`src/rtl/lmb_arb_pkg.sv`:
```
// Shared types and helpers for the two-port LMB RAM arbiter.
package lmb_arb_pkg;

  typedef enum logic [1:0] {
    IDLE  = 2'd0,
    MERGE = 2'd1,
    RESP  = 2'd2
  } state_e;

  localparam logic [3:0] STRB_FULL = 4'b1111;

  localparam logic M0 = 1'b0;
  localparam logic M1 = 1'b1;

  // Naturally aligned bytes, halfwords and the full word only.
  function automatic logic strobe_legal(input logic [3:0] strobe);
    case (strobe)
      4'b0001, 4'b0010, 4'b0100, 4'b1000,
      4'b0011, 4'b1100, 4'b1111: strobe_legal = 1'b1;
      default:                   strobe_legal = 1'b0;
    endcase
  endfunction

endpackage

```
`src/rtl/lmb_byte_merge.sv`:
```
// Per-lane select between old and new data under a byte strobe (combinational).
module lmb_byte_merge #(
  parameter int DATA_WIDTH = 32
) (
  input  logic [DATA_WIDTH-1:0]   old_data,
  input  logic [DATA_WIDTH-1:0]   new_data,
  input  logic [DATA_WIDTH/8-1:0] strobe,
  output logic [DATA_WIDTH-1:0]   merged
);

  always_comb begin
    merged = old_data;
    for (int i = 0; i < DATA_WIDTH/8; i++) begin
      if (strobe[i]) merged[8*i +: 8] = new_data[8*i +: 8];
    end
  end

endmodule

```
`src/rtl/lmb_port_arbiter.sv`:
```
// Round-robin sharing of one LMB block RAM between the core data port (m0)
// and the boot/debug port (m1); sub-word writes become read-merge-write.
//
// state | meaning
// IDLE  | arbitrate; drive the RAM straight from the winning request
// MERGE | RAM read data back; write the merged word
// RESP  | completion pulse (ready/err/rdata) to the owner
module lmb_port_arbiter
  import lmb_arb_pkg::*;
#(
  parameter int DATA_WIDTH = 32
) (
  input  logic                  clk,
  input  logic                  rst,
  input  logic                  m0_req,
  input  logic                  m0_we,
  input  logic [3:0]            m0_strobe,
  input  logic [DATA_WIDTH-1:0] m0_addr,
  input  logic [DATA_WIDTH-1:0] m0_wdata,
  output logic [DATA_WIDTH-1:0] m0_rdata,
  output logic                  m0_ready,
  output logic                  m0_err,
  input  logic                  m1_req,
  input  logic                  m1_we,
  input  logic [3:0]            m1_strobe,
  input  logic [DATA_WIDTH-1:0] m1_addr,
  input  logic [DATA_WIDTH-1:0] m1_wdata,
  output logic [DATA_WIDTH-1:0] m1_rdata,
  output logic                  m1_ready,
  output logic                  m1_err,
  output logic                  mem_en,
  output logic                  mem_we,
  output logic [DATA_WIDTH-1:0] mem_addr,
  output logic [DATA_WIDTH-1:0] mem_wdata,
  input  logic [DATA_WIDTH-1:0] mem_rdata,
  output logic                  gnt_id
);

  state_e                state_q, state_d;
  logic                  last_gnt_q, last_gnt_d;
  logic                  id_q, id_d;
  logic                  we_q, we_d;
  logic                  err_q, err_d;
  logic [3:0]            strobe_q, strobe_d;
  logic [DATA_WIDTH-1:0] addr_q, addr_d;
  logic [DATA_WIDTH-1:0] wdata_q, wdata_d;

  logic                  gnt_valid, gnt_sel;
  logic                  sel_we, sel_legal, sel_full;
  logic [3:0]            sel_strobe;
  logic [DATA_WIDTH-1:0] sel_addr, sel_wdata, sel_addr_al, merged;
  logic                  unused_addr_lsb;

  // Byte offset is carried by the strobe; only the word address matters.
  assign unused_addr_lsb = ^{m0_addr[1:0], m1_addr[1:0]};

  // Gating with rst keeps the req->mem path quiet while held in reset.
  assign gnt_valid   = rst & (m0_req | m1_req);
  assign gnt_sel     = (m0_req & m1_req) ? ~last_gnt_q : m1_req;
  assign sel_we      = gnt_sel ? m1_we     : m0_we;
  assign sel_strobe  = gnt_sel ? m1_strobe : m0_strobe;
  assign sel_addr    = gnt_sel ? m1_addr   : m0_addr;
  assign sel_wdata   = gnt_sel ? m1_wdata  : m0_wdata;
  assign sel_addr_al = {sel_addr[DATA_WIDTH-1:2], 2'b00};
  assign sel_legal   = strobe_legal(sel_strobe);
  assign sel_full    = (sel_strobe == STRB_FULL);

  lmb_byte_merge #(.DATA_WIDTH(DATA_WIDTH)) u_merge (
    .old_data (mem_rdata),
    .new_data (wdata_q),
    .strobe   (strobe_q),
    .merged   (merged)
  );

  always_ff @(posedge clk or negedge rst) begin
    if (!rst) begin
      state_q    <= IDLE;
      last_gnt_q <= M1;
      id_q       <= M0;
      we_q       <= 1'b0;
      err_q      <= 1'b0;
      strobe_q   <= '0;
      addr_q     <= '0;
      wdata_q    <= '0;
    end else begin
      state_q    <= state_d;
      last_gnt_q <= last_gnt_d;
      id_q       <= id_d;
      we_q       <= we_d;
      err_q      <= err_d;
      strobe_q   <= strobe_d;
      addr_q     <= addr_d;
      wdata_q    <= wdata_d;
    end
  end

  always_comb begin
    state_d    = state_q;
    last_gnt_d = last_gnt_q;
    id_d       = id_q;
    we_d       = we_q;
    err_d      = err_q;
    strobe_d   = strobe_q;
    addr_d     = addr_q;
    wdata_d    = wdata_q;
    case (state_q)
      IDLE: begin
        if (gnt_valid) begin
          last_gnt_d = gnt_sel;
          id_d       = gnt_sel;
          we_d       = sel_we;
          err_d      = sel_we & ~sel_legal;
          strobe_d   = sel_strobe;
          addr_d     = sel_addr_al;
          wdata_d    = sel_wdata;
          state_d    = (sel_we & sel_legal & ~sel_full) ? MERGE : RESP;
        end
      end
      MERGE:   state_d = RESP;
      RESP:    state_d = IDLE;
      default: state_d = IDLE;
    endcase
  end

  always_comb begin
    mem_en    = 1'b0;
    mem_we    = 1'b0;
    mem_addr  = '0;
    mem_wdata = '0;
    m0_ready  = 1'b0;
    m0_err    = 1'b0;
    m0_rdata  = '0;
    m1_ready  = 1'b0;
    m1_err    = 1'b0;
    m1_rdata  = '0;
    gnt_id    = id_q;
    case (state_q)
      IDLE: begin
        if (gnt_valid && (!sel_we || sel_legal)) begin
          mem_en   = 1'b1;
          mem_we   = sel_we & sel_full;
          mem_addr = sel_addr_al;
          if (sel_we && sel_full) mem_wdata = sel_wdata;
        end
      end
      MERGE: begin
        mem_en    = 1'b1;
        mem_we    = 1'b1;
        mem_addr  = addr_q;
        mem_wdata = merged;
      end
      RESP: begin
        if (id_q == M0) begin
          m0_ready = 1'b1;
          m0_err   = err_q;
          if (!we_q) m0_rdata = mem_rdata;
        end else begin
          m1_ready = 1'b1;
          m1_err   = err_q;
          if (!we_q) m1_rdata = mem_rdata;
        end
      end
      default: ;
    endcase
  end

endmodule

```
`config.mk`:
```
export PLATFORM = ihp-sg13g2
export DESIGN_NAME = lmb_port_arbiter
export DESIGN_NICKNAME = d
export VERILOG_FILES = /design/src/rtl/lmb_arb_pkg.sv /design/src/rtl/lmb_byte_merge.sv /design/src/rtl/lmb_port_arbiter.sv
export SDC_FILE = /design/constraint.sdc
export NUM_CORES = 1
export LEC_CHECK = 0
export ABC_AREA = 0
export BUFFER_PORTS_ARGS = -buffer_cell sg13g2_buf_2
export CORE_MARGIN = 18
export CORE_UTILIZATION = 30
export DETAILED_ROUTE_END_ITERATION = 10
export SETUP_SLACK_MARGIN = 0.2
export SLEW_MARGIN = 30
export SYNTH_ARGS = -nofsm -noshare
export SYNTH_HDL_FRONTEND = slang
export SYNTH_SLANG_ARGS = --single-unit
```
`constraint.sdc`:
```
create_clock -name clk -period 2 [get_ports clk]
set_input_delay 0.3 -clock clk [delete_from_list [all_inputs] [get_ports clk]]
set_output_delay 0.3 -clock clk [all_outputs]
set_load 0.01 [all_outputs]
```
# ---- Word-level counts from Yosys, hierarchy flattened
# Cells that the tools add are included.
# W data, S select, Z words.
dict set report totals {
  in_bits 174
  latchBits 0
  out_inout_bits 135
  wordCells 70
  mem_count 0
  regBits 72
  rom_bits 0
  ram_bits 0
}
dict set report classes {
  reduce_logical 7
  n_bitwise 10
  addsub 0
  multipliers 0
  shift 0
  n_lt_le_gt_ge 0
  muxes 35
  eq_ne 10
  n_div 0
}
# op n
set ops {}
lappend ops {{$mux W32} 10}
lappend ops {{$pmux W32 S2} 2}
lappend ops {{$mux W8} 4}
lappend ops {{$mux W1} 13}
lappend ops {{$eq A4 B4 Y1 const B} 3}
lappend ops {{$eq A4 B2 Y1 const B} 2}
lappend ops {{$reduce_or A7 Y1} 1}
lappend ops {{$and A1 B1 Y1} 6}
lappend ops {{$eq A4 B1 Y1 const B} 1}
lappend ops {{$eq A4 B3 Y1 const B} 1}
lappend ops {{$mux W2} 2}
lappend ops {{$mux W4} 1}
lappend ops {{$pmux W1 S2} 2}
lappend ops {{$pmux W2 S2} 1}
lappend ops {{$not A1 Y1} 3}
lappend ops {{$eq A2 B1 Y1 const B} 1}
lappend ops {{$eq A2 B2 Y1 const B} 1}
lappend ops {{$logic_and A1 B1 Y1} 2}
lappend ops {{$logic_not A2 Y1} 1}
lappend ops {{$ne A2 B2 Y1 const B} 1}
lappend ops {{$reduce_and A2 Y1} 1}
lappend ops {{$logic_not A1 Y1} 1}
lappend ops {{$logic_or A1 B1 Y1} 1}
lappend ops {{$or A1 B1 Y1} 1}

# ---- Longest topological paths before layout
# Gate-level depths: netlist of run 1.
dict set report depth {
  depth_word 11
  depth_mapped 8
  ltp_nobuf 5
}

# ---- By module
# Synthesis of run 1 repeated with hierarchy kept, for this count alone.
dict set report unflattened {
  cells_unflattened 692
  area_unflattened_um2 9647.2
}
# module seq_area_each_um2 area_per_inst_um2 n_inst cells_each
set by_module_without_submodules {}
lappend by_module_without_submodules {lmb_port_arbiter 3527.2 8885.1 1 656}
lappend by_module_without_submodules {lmb_byte_merge 0.0 762.0 1 36}

# ---- Worst setup path before layout of run 1
# OpenSTA, ideal clock, no wires.
dict set report synth_timing {
  path_type {input port to output port}
  start {input port m0_strobe[0]}
  end {output port mem_addr[10]}
  path_buffers 2
  path_slack_ns 0.576
  t_required_ns 1.700
  arrival_ns 1.124
  stages 7
  cell_sequence {or2_1 mux2_1 nand3b_1 a221oi_1 buf_4 buf_8 o21ai_1}
}
dict set report synth_between {
  elab_chain_len 8
  elab_cells_between_ends 14
  classes_between {eq/ne: 7; mux: 4; reduce/logical: 3}
}
# element line_no
set synth_rtl {}
lappend synth_rtl {{start, declared} lmb_port_arbiter.sv:17} ;# input logic [3:0] m0_strobe,
lappend synth_rtl {{$mux W4 (*)} lmb_port_arbiter.sv:61} ;# assign sel_strobe = gnt_sel ? m1_strobe : m0_strobe;
lappend synth_rtl {{$eq A4 B4 Y1, or another cell as far along} lmb_arb_pkg.sv:17} ;# case (strobe)
lappend synth_rtl {{$reduce_or A7 Y1 (*)} lmb_arb_pkg.sv:17}
lappend synth_rtl {{$mux W1 (*)} lmb_arb_pkg.sv:17}
lappend synth_rtl {{$logic_or A1 B1 Y1 (*)} lmb_port_arbiter.sv:139} ;# if (gnt_valid && (!sel_we || sel_legal)) begin
lappend synth_rtl {{$logic_and A1 B1 Y1 (*)} lmb_port_arbiter.sv:139}
lappend synth_rtl {{$mux W32 (*)} lmb_port_arbiter.sv:139}
lappend synth_rtl {{$pmux W32 S2 (*)} lmb_port_arbiter.sv:137} ;# case (state_q)
lappend synth_rtl {{end, declared} lmb_port_arbiter.sv:33} ;# output logic [DATA_WIDTH-1:0] mem_addr,
# Every way passes the cells marked *; elsewhere a longest branch is shown, timed or not.

# ---- Worst setup path after layout of run 1
dict set report layout_timing {
  start {register last_gnt_q}
  end {output port mem_wdata[24]}
}
dict set report layout_between {
  elab_chain_len 10
  elab_cells_between_ends 21
  classes_between {eq/ne: 7; mux: 8; bitwise: 1; reduce/logical: 5}
}
# element line_no
set layout_rtl {}
lappend layout_rtl {{start, declared} lmb_port_arbiter.sv:40} ;# logic last_gnt_q, last_gnt_d;
lappend layout_rtl {{start signal, assigned} lmb_port_arbiter.sv:87} ;# last_gnt_q <= last_gnt_d;
lappend layout_rtl {{$not A1 Y1 (*)} lmb_port_arbiter.sv:59} ;# assign gnt_sel = (m0_req & m1_req) ? ~last_gnt_q : m1_req;
lappend layout_rtl {{$mux W1 (*)} lmb_port_arbiter.sv:59}
lappend layout_rtl {{$mux W4} lmb_port_arbiter.sv:61}
lappend layout_rtl {{$eq A4 B4 Y1, or another cell as far along} {lmb_arb_pkg.sv:17, lmb_port_arbiter.sv:66}}
lappend layout_rtl {{$reduce_or A7 Y1} lmb_arb_pkg.sv:17}
lappend layout_rtl {{$mux W1} lmb_arb_pkg.sv:17}
lappend layout_rtl {{$logic_or A1 B1 Y1} lmb_port_arbiter.sv:139}
lappend layout_rtl {{$logic_and A1 B1 Y1} lmb_port_arbiter.sv:139}
lappend layout_rtl {{$mux W32 (*)} lmb_port_arbiter.sv:139}
lappend layout_rtl {{$pmux W32 S2 (*)} lmb_port_arbiter.sv:137}
lappend layout_rtl {{end, declared} lmb_port_arbiter.sv:34} ;# output logic [DATA_WIDTH-1:0] mem_wdata,
# Marks and branches as above.

==> results of run 1 <==
==> sequential cells by signal (all words and copies together) (netlist names) <==
name	count
addr_q	30
err_q	1
gnt_id	1
last_gnt_q	1
state_q	2
strobe_q	4
wdata_q	32
we_q	1
==> cell usage in the layout, fill, tap and decap left out, drive strengths merged <==
master / netlist / routed
nor3: 1 / 1
nand3: 4 / 4
tielo: 1 / 2
a221oi: 2 / 2
nor2b: 6 / 6
or2: 2 / 2
buf: 56 / 420
inv: 32 / 40
xnor2: 2 / 2
and2: 101 / 101
a21oi: 35 / 35
nor2: 6 / 6
nand2b: 2 / 2
a21o: 1 / 1
mux2: 75 / 75
o21ai: 127 / 127
nand4: 1 / 1
nand3b: 2 / 2
dfrbpq: 72 / 72
nand2: 128 / 128
==> worst max-delay path by stage <==
stage / startpoint / end / slack [ns] / cells past startpoint
6_report: last_gnt_q / mem_wdata[24] / 0.23 / 9
5_1_grt: last_gnt_q / mem_addr[31] / 0.11 / 9
4_1_cts: last_gnt_q / mem_addr[18] / 0.12 / 8
3_5_place_dp: m0_req / mem_wdata[31] / 0.15 / 10
3_3_place_gp: m0_strobe[0] / mem_addr[16] / 0.18 / 9
2_1_floorplan: m0_strobe[0] / mem_addr[10] / 0.58 / 7
==> where the power goes <==
| part | switching [W] | internal (W) |
|---|---|---|
| clock | 0.000503 | 0.00121 |
| sequential | 0.000117 | 0.00244 |
| combinational | 0.000618 | 0.000702 |
| total | 0.00124 | 0.00435 |
==> cells by family (layout without fill, tap and decap cells) <==
family	after synthesis	in the layout	share of synthesized area [%]
multiplexers	75	75	14.7
AO/OA/AOI/OAI	165	165	16.3
XOR/XNOR	2	2	0.313
buffers and inverters	88	460	8.23
flip-flops	72	72	38.1
AND/OR/NAND/NOR	253	253	22.3
other	1	2	0.0783
==> synthesized netlist by cell type, drive strengths merged <==
| cell | number |
|---|---|
| a21o | 1 |
| nand4 | 1 |
| xnor2 | 2 |
| a21oi | 35 |
| buf | 56 |
| nand3b | 2 |
| dfrbpq | 72 |
| o21ai | 127 |
| nand3 | 4 |
| a221oi | 2 |
| nand2 | 128 |
| nand2b | 2 |
| nor2 | 6 |
| or2 | 2 |
| and2 | 101 |
| nor2b | 6 |
| inv | 32 |
| tielo | 1 |
| mux2 | 75 |
| nor3 | 1 |
==> worst reg2reg max path, stage by stage, from the launching register on <==
cell and delay, ns:
dfrbpq_1 0.23, nor3_2 0.12, nand2_1 0.22, buf_1 0.20, buf_1 0.17, o21ai_1 0.12
==> timing repair <==
item	4_1_cts	5_1_grt
pin swaps	9	46
hold buffers	0	0
setup endpoints to repair	110	123
setup buffers	7	8
gates resized for setup	36	37
==> metrics by stage <==
stage,total power (W),hold WS (ns),cells,instance area [sq um]
3_3_place_gp,0.00379,0.272,989,12100
4_1_cts,0.00557,0.224,1021,13100
3_5_place_dp,0.00381,0.276,989,12100
5_1_grt,0.00586,0.217,1029,13400
2_1_floorplan,0.00335,0.263,657,9270
6_report,0.00559,0.229,1029,13400
==> layout make-up <==
type                            instances  area (sq um)  area share, %
Multi-Input combinational cell        495          5020           37.3
Timing Repair Buffer                  403          3910           29.1
Sequential cell                        72          3530           26.2
Clock buffer                           17           749           5.58
Inverter                               32           174           1.30
Clock inverter                          8          43.5          0.324
Tie cell                                2          14.5          0.108
==> metal layers <==
metal | vias to the layer above | share of wire [%] | GRT usage (%)
Metal3 | 51 | 48 | 13.7
Metal1 | 2959 | - | -
Metal2 | 2369 | 51 | 18.2
Metal5 | - | 0 | 0
Metal4 | 0 | 1.3 | 0.188
==> flow_summary_export.csv, run 1 <==
group,metric,value,unit
setup_path,worstPathCellList,"nand2b_2, and2_2, mux2_1, nand4_1, buf_2, buf_2, buf_4, o21ai_1, buf_2",
setup_path,crit_path_start_kind,"register",
setup_path,path_max_fanout,8,
floorplanning,dieArea,0.0448,sq mm
routing,metal3RoutedLength,12900,microns
global_routing,first_global_vias,5568,
cts,htreeDepth,4,
sta,finalSetupTns,0,ns
sta,max_freq,0.564,GHz
cts,clockBufferDepth,2,
hold_path,min_to,"wdata_q[13]",
cts,root_buffer,"buf_8",
floorplanning,die_w,212,microns
layout,fill_cells,1924,
sta,fanout_violations,1,
setup_path,r2r_slack,0.80,ns
floorplanning,die_height,212,microns
sta,worstMarginPinSlew,0.289,ns
setup_path,cpPeakStageDelay,0.17,ns
cts,cts_tree,"built",
yosys,synthTopCellsByArea,"dfrbpq_1, mux2_1, o21ai_1",
layout,final_nets,1197,
setup_path,cp.arrival,1.47,ns
sta,rsz0062_at_grt,"yes",
setup_path,crit_buf_inv,4,
setup_path,cpMostUsedCell,"buf_2",
floorplanning,start_util,30.4,%
global_routing,gr-usage-all-layers,7.91,%
hold_path,worstHoldPathCells,3,
placement,io_buffers,302,
cts,numClockSinks,72,
global_routing,grt-ovfl-total,0,
global_routing,grt_max_degree,17,
sta,hold_violations,0,
sta,max-slew-margin-rel,88.5,%
flow_run,cap_violations,0,
yosys,synth_top_area_cell,"dfrbpq_1",
global_routing,antenna_found_initial,0,
setup_path,reg2reg_to,"wdata_q[28]",
sta,setup_ws,0.226,ns
routing,wl,27000,microns
power_and_ir_drop,ir_drop,4.44,mV
placement,place_ws,0.153,ns
run_status,status,"complete, but fails checks",
yosys,netlist_instances,656,
layout,antennaDiodeCount,0,
global_routing,grt_pass1_wl,39700,microns
setup_path,criticalPathCategory,"register to output pin",
run_status,violations,"fanout limit",
setup_path,cp.required,1.70,ns
sta,finalSetupViolCount,0,
hold_path,worstHoldStart,"m0_wdata[13]",
setup_path,crit_path_top_delay_cell,"dfrbpq_1",
setup_path,r2r-start,"state_q[0]",
routing,vias,5379,
setup_path,end_kind,"output pin",
cts,clock_latency,0.30,ns
power_and_ir_drop,powerDensity,416,mW/mm^2
yosys,ys_ff_latch,72,
cts,cts-buffers-inserted,17,
yosys,ys_seq_area_share,38.1,%
layout,post-route-util,44.1,%
sta,min_period,1.77,ns
setup_path,cpLargestDelayFamily,"buffers and inverters",
floorplanning,nWellTaps,0,
yosys,yosysTopAreaCellShare,38.1,%
yosys,avgSynthCellArea,14.1,sq um
routing,dr_wl_metal4,358,microns
yosys,ys.warnings.count,1,
routing,metal2_length,13800,microns
layout,layout-drive-gt1-share,36.2,%
routing,drt_pass1_iterations,4,
routing,ant_nets,0,
sta,slew_viol_final,0,
power_and_ir_drop,p_leak,1160,nW
yosys,yosysUniqueCellTypes,24,
sta,period_share,88.7,%
routing,drtIter0Drc,199,
routing,wl_per_cell,26.3,microns
cts,clk_pin_slew,0.03,ns
routing,viasPerCell,5.23,
hold_path,hold_class,"primary input to register",
floorplanning,ios,309,
yosys,synth_area,0.00926,sq mm
routing,drc,0,
placement,gp_congestion,0.582,
sta,fin_skew,0.00569,ns
setup_path,rr_worst_depth,5,
floorplanning,fp-row-count,46,
floorplanning,core_area,0.0305,sq mm
placement,dp_hpwl,22800,microns
layout,area_delta_synth_final,45.1,%
Power figures use the tool's default switching activity.
==> run 2: changes to the inputs <==
==> constraint.sdc (replaced) <==
create_clock -name clk -period 2 [get_ports clk]
set_input_delay 0 -clock clk [delete_from_list [all_inputs] [get_ports clk]]
set_output_delay 0 -clock clk [all_outputs]
set_load 0.01 [all_outputs]
==> run 2 against run 1 <==
Net effect:
- the run still ends with fanout limit unresolved
- sequential power hardly changed
- power is 1.9% higher
- global-route usage is 0.62 points higher
- utilization is 4.5 points higher
- clock skew is 0.00061 ns lower
- critical path depth is 2 higher
- first-iteration DRC count is 46% higher
- flip-flop and latch count stayed put
- register-to-register slack worse by 0.44 ns
- die area stayed put
- via count is 9.4% higher
- highest routed layer unchanged
- cell count is 10% higher
==> flow_summary_export.csv, run 2 (same netlist as run 1, synthesis figures left out) <==
group,metric,value,unit
run_status,status,"complete, but fails checks",
run_status,violations,"fanout limit",
layout,layout-drive-gt1-share,30.4,%
cts,cts_tree,"built",
global_routing,antenna_found_initial,0,
sta,min_period,1.65,ns
cts,root_buffer,"buf_8",
layout,final_cell_mix,"buf_2, nand2_1, o21ai_1",
layout,area_delta_synth_final,59.7,%
layout,finish.instance_area,0.0148,sq mm
setup_path,worstPathCellList,"dlygate4sd3_1, buf_2, or2_1, mux2_1, nand3b_1, a221oi_1, buf_1, buf_2, buf_1, o21ai_1, buf_2",
setup_path,r2r_slack,0.36,ns
routing,ant_nets,0,
sta,slew_viol_final,0,
placement,dp_hpwl,22800,microns
global_routing,grt-ovfl-total,0,
routing,drc,0,
floorplanning,dieArea,0.0448,sq mm
layout,largest_reg_flops,32,
floorplanning,die_w,212,microns
setup_path,crit_path_top_delay_cell,"dlygate4sd3_1",
floorplanning,fp-row-count,46,
flow_run,cap_violations,0,
setup_path,cpPeakStageDelay,0.38,ns
placement,io_buffers,302,
setup_path,end_kind,"output pin",
routing,vias,5883,
setup_path,cp.arrival,1.65,ns
sta,rsz0062_at_grt,"no",
power_and_ir_drop,powerDensity,385,mW/mm^2
placement,placed_cell_area,0.0120,sq mm
sta,fin_skew,0.00508,ns
setup_path,cpMostUsedCell,"buf_2",
setup_path,rr_worst_depth,8,
global_routing,first_global_vias,6068,
cts,htreeDepth,4,
layout,largestRegisters,"wdata_q x32, addr_q x30, strobe_q x4",
layout,multi_input_area,0.00498,sq mm
sta,max_freq,0.604,GHz
power_and_ir_drop,ir_drop,9.48,mV
sta,worstMarginPinSlew,0.265,ns
cts,clock_latency,0.30,ns
layout,regArea,0.00353,sq mm
setup_path,cp.required,2.00,ns
layout,final_common_cell,"buf_2",
sta,hold_violations,0,
setup_path,crit_path_start_kind,"primary input",
sta,fanout_violations,1,
sta,period_share,82.7,%
routing,drt_pass1_iterations,4,
setup_path,criticalPathCategory,"primary input to output pin",
placement,gp_congestion,0.580,
layout,antennaDiodeCount,0,
routing,wl,29400,microns
sta,max-slew-margin-rel,89.4,%
setup_path,path_max_fanout,7,
layout,final_nets,1301,
power_and_ir_drop,p_leak,1110,nW
sta,finalSetupTns,0,ns
cts,clockBufferDepth,2,
hold_path,hold_class,"primary input to register",
sta,finalSetupViolCount,0,
floorplanning,die_height,212,microns
floorplanning,core_area,0.0305,sq mm
global_routing,grt_pass1_wl,43200,microns
cts,numClockSinks,72,
cts,clk_pin_slew,0.03,ns
hold_path,worstHoldPathCells,3,
routing,wl_per_cell,25.9,microns
global_routing,gr-usage-all-layers,8.53,%
cts,cts-buffers-inserted,17,
floorplanning,nWellTaps,0,
layout,regMostFlops,"wdata_q",
global_routing,grt_max_degree,17,
routing,drtIter0Drc,291,
routing,viasPerCell,5.19,
layout,fill_cells,1788,
floorplanning,ios,309,
floorplanning,start_util,30.4,%
==> run 2: metrics by stage <==
step	power, W	hold slack, ns	setup WS [ns]	utilization [%]	cells
CTS	0.00571	0.000449	0.208	48.3	1129
global placement	0.00377	0.212	0.405	39.5	987
floorplan	0.00335	0.0707	0.970	-	657
detailed placement	0.00379	0.212	0.392	39.5	987
global route	0.00597	0.00282	0.221	48.6	1133
finish	0.00569	0.00274	0.346	48.6	1133
==> run 2: worst max-delay path, delay by kind of cell <==
kind	cells	cell delay, ns
AND/OR/NAND/NOR	2	0.24
buffers and inverters	6	0.97
AO/OA/AOI/OAI	2	0.29
multiplexers	1	0.14
==> run 2: timing repair <==
action / CTS / global route
endpoints found under the setup margin: 46 / 89
gates resized for setup: 6 / 17
hold endpoints to repair: 60 / 0
hold buffers: 114 / 0
pin swaps: 1 / 2
setup buffers: 3 / 4
gates cloned: 0 / 0
==> run 2: worst paths after layout <==
| path | end | startpoint |
|---|---|---|
| max | mem_addr[19] | m1_strobe[1] |
| min | wdata_q[28] | m0_wdata[28] |
| max reg2reg | addr_q[13] | state_q[0] |
| min reg2reg | wdata_q[19] | wdata_q[19] |
| max in group asynchronous | addr_q[21] | rst |
| min in group asynchronous | state_q[0] | rst |
==> run 2: metal layers <==
metal / track usage [%] / vias up / wire length, microns
Metal4: 0.0694 / 0 / 527
Metal3: 13.5 / 94 / 13100
Metal1: - / 3160 / -
Metal2: 21.4 / 2629 / 15700
Metal5: 0 / - / 0
==> run 2: cell type report <==
type                            instances  area share (%)
Clock buffer                           17            5.06
Clock inverter                          8           0.294
Inverter                               32            1.18
Multi-Input combinational cell        495            33.7
Sequential cell                        72            23.8
Tie cell                                2          0.0981
Timing Repair Buffer                  507            35.9
==> run 2: power breakdown <==
group,internal [W],total (W),switching (W)
Clock,0.00121,0.00171,0.000501
Combinational,0.000794,0.00143,0.000631
Sequential,0.00244,0.00256,0.000121
==> run 3: changes to the inputs <==
- clock period: 2 -> 1.6 ns (I/O delays scaled with it)
==> run 3 against run 2 <==
Net effect:
- the flow still finishes with violations (fanout limit)
- die area unchanged
- utilization increased by 1.2 points
- worst hold slack improved by 0.0026 ns
- sequential power increased by 25%
- sequential share of layout area decreased by 0.56 points
- clock power increased by 25%
- clock skew decreased by 0.0029 ns
- critical path type is now register to output pin
- largest power group unchanged
==> flow_summary_export.csv, run 3 (same netlist as run 1, synthesis figures left out) <==
group,metric,value,unit
run_status,status,"complete, but fails checks",
run_status,violations,"fanout limit",
routing,metal2_length,15700,microns
layout,final_common_cell,"buf_2",
placement,dp_hpwl,23100,microns
setup_path,criticalPathCategory,"register to output pin",
power_and_ir_drop,ir_drop,5.49,mV
routing,metal3RoutedLength,13700,microns
sta,worstMarginPinSlew,0.281,ns
cts,clock_latency,0.29,ns
global_routing,gr-usage-all-layers,8.89,%
floorplanning,nWellTaps,0,
layout,area_delta_synth_final,63.7,%
sta,max_freq,0.650,GHz
hold_path,worstHoldStart,"m0_wdata[29]",
routing,vias,6113,
global_routing,first_global_vias,6165,
sta,finalSetupViolCount,0,
setup_path,r2r-start,"last_gnt_q",
cts,cts_tree,"built",
layout,layout-drive-gt1-share,32.3,%
placement,io_buffers,302,
cts,clk_pin_slew,0.03,ns
routing,drt_pass1_iterations,4,
global_routing,grt-ovfl-total,0,
setup_path,cp.arrival,1.54,ns
layout,final_nets,1314,
layout,regArea,0.00353,sq mm
sta,finalSetupTns,0,ns
setup_path,reg2reg_to,"wdata_q[27]",
placement,placed_cell_area,0.0121,sq mm
layout,regMostFlops,"wdata_q",
routing,wl_per_cell,26.6,microns
cts,cts-buffers-inserted,17,
layout,multi_input_area,0.00500,sq mm
cts,clockBufferDepth,2,
floorplanning,die_height,212,microns
setup_path,crit_path_start,"last_gnt_q",
floorplanning,start_util,30.4,%
layout,final_cell_mix,"buf_2, nand2_1, o21ai_1",
routing,wl,30500,microns
cts,numClockSinks,72,
setup_path,cp.required,1.60,ns
global_routing,grt_pass1_wl,45000,microns
layout,post-route-util,49.8,%
floorplanning,dieArea,0.0448,sq mm
hold_path,hold_class,"primary input to register",
sta,min_period,1.54,ns
floorplanning,fp-row-count,46,
routing,dr_wl_metal4,1040,microns
sta,hold_violations,0,
layout,largest_reg_flops,32,
floorplanning,core_area,0.0305,sq mm
sta,max-slew-margin-rel,88.8,%
routing,drtIter0Drc,254,
routing,drc,0,
cts,root_buffer,"buf_8",
sta,slew_viol_final,0,
flow_run,cap_violations,0,
layout,largestRegisters,"wdata_q x32, addr_q x30, strobe_q x4",
sta,period_share,96.1,%
layout,fill_cells,1766,
routing,viasPerCell,5.33,
floorplanning,ios,309,
cts,htreeDepth,4,
sta,fin_skew,0.00223,ns
setup_path,rr_worst_depth,7,
layout,finish.instance_area,0.0152,sq mm
power_and_ir_drop,powerDensity,472,mW/mm^2
placement,gp_congestion,0.574,
power_and_ir_drop,total_power,0.00715,W
routing,ant_nets,0,
setup_path,end_kind,"output pin",
global_routing,grt_max_degree,17,
global_routing,antenna_found_initial,0,
setup_path,r2r_slack,0.21,ns
floorplanning,die_w,212,microns
setup_path,crit_path_start_kind,"register",
sta,rsz0062_at_grt,"yes",
power_and_ir_drop,p_leak,1090,nW
hold_path,worstHoldPathCells,3,
layout,antennaDiodeCount,0,
sta,fanout_violations,1,
hold_path,min_to,"wdata_q[29]",
setup_path,path_max_fanout,8,
-- run 3: changes by cell type in the layout (fill, tap and decap cells not counted), sizes merged --
| cell | before | now |
|---|---|---|
| buf | 410 | 425 |
| dlygate4sd3 | 114 | 112 |
-- run 3: worst max-delay path, stage by stage, from the launching register on --
cell      delay, ns
dfrbpq_1       0.17
nand2b_2       0.11
and2_2         0.14
mux2_1         0.17
nand4_1        0.19
buf_4          0.15
buf_8          0.09
o21ai_1        0.10
buf_2          0.12
-- run 3: per-layer routing --
layer	GRT usage [%]	up-vias	part of all wire [%]
Metal1	-	3194	-
Metal2	22.1	2777	52
Metal3	14.2	142	45
Metal4	0.178	0	3.4
Metal5	0	-	0
-- run 3: power breakdown --
| group | internal, W | switching (W) |
|---|---|---|
| sequential | 0.00305 | 0.000152 |
| clock | 0.00151 | 0.000624 |
| combinational | 0.00101 | 0.000808 |
-- run 3: how the worst max path moves through the flow --
stage               cells past startpoint       endpoint  slack (ns)
global placement                        8    wdata_q[31]        0.17
floorplan                               7    strobe_q[0]        0.57
global route                            8   mem_wdata[5]       -0.06
CTS                                     8   mem_wdata[5]        0.06
finish                                  8  mem_wdata[12]        0.06
detailed placement                      8    wdata_q[31]        0.14
-- run 3: stage by stage --
stage / cells / hold slack, ns / worst slack (ns)
floorplan: 657 / 0.0707 / 0.570
global placement: 991 / 0.213 / 0.173
detailed placement: 991 / 0.213 / 0.141
CTS: 1138 / 0.000631 / 0.0601
global route: 1146 / 0.00646 / -0.0607
finish: 1146 / 0.00534 / 0.0618
-- run 3: timing repair --
item                                    in CTS  in global routing
resized for setup                           40                 21
setup buffers                               12                  6
endpoints found under the setup margin     138                125
endpoints found under the hold margin       59                  1
cloned                                       0                  0
pin swaps                                   36                 23
hold buffers                               110                  2
-- run 3: layout make-up --
| cell class | count | share of cell area (%) |
|---|---|---|
| sequential | 72 | 23.3 |
| inverter | 32 | 1.15 |
| timing repair buffer | 520 | 37.3 |
| clock inverter | 8 | 0.287 |
| multi-input combinational | 495 | 33.0 |
| clock buffer | 17 | 4.94 |
| tie | 2 | 0.0957 |
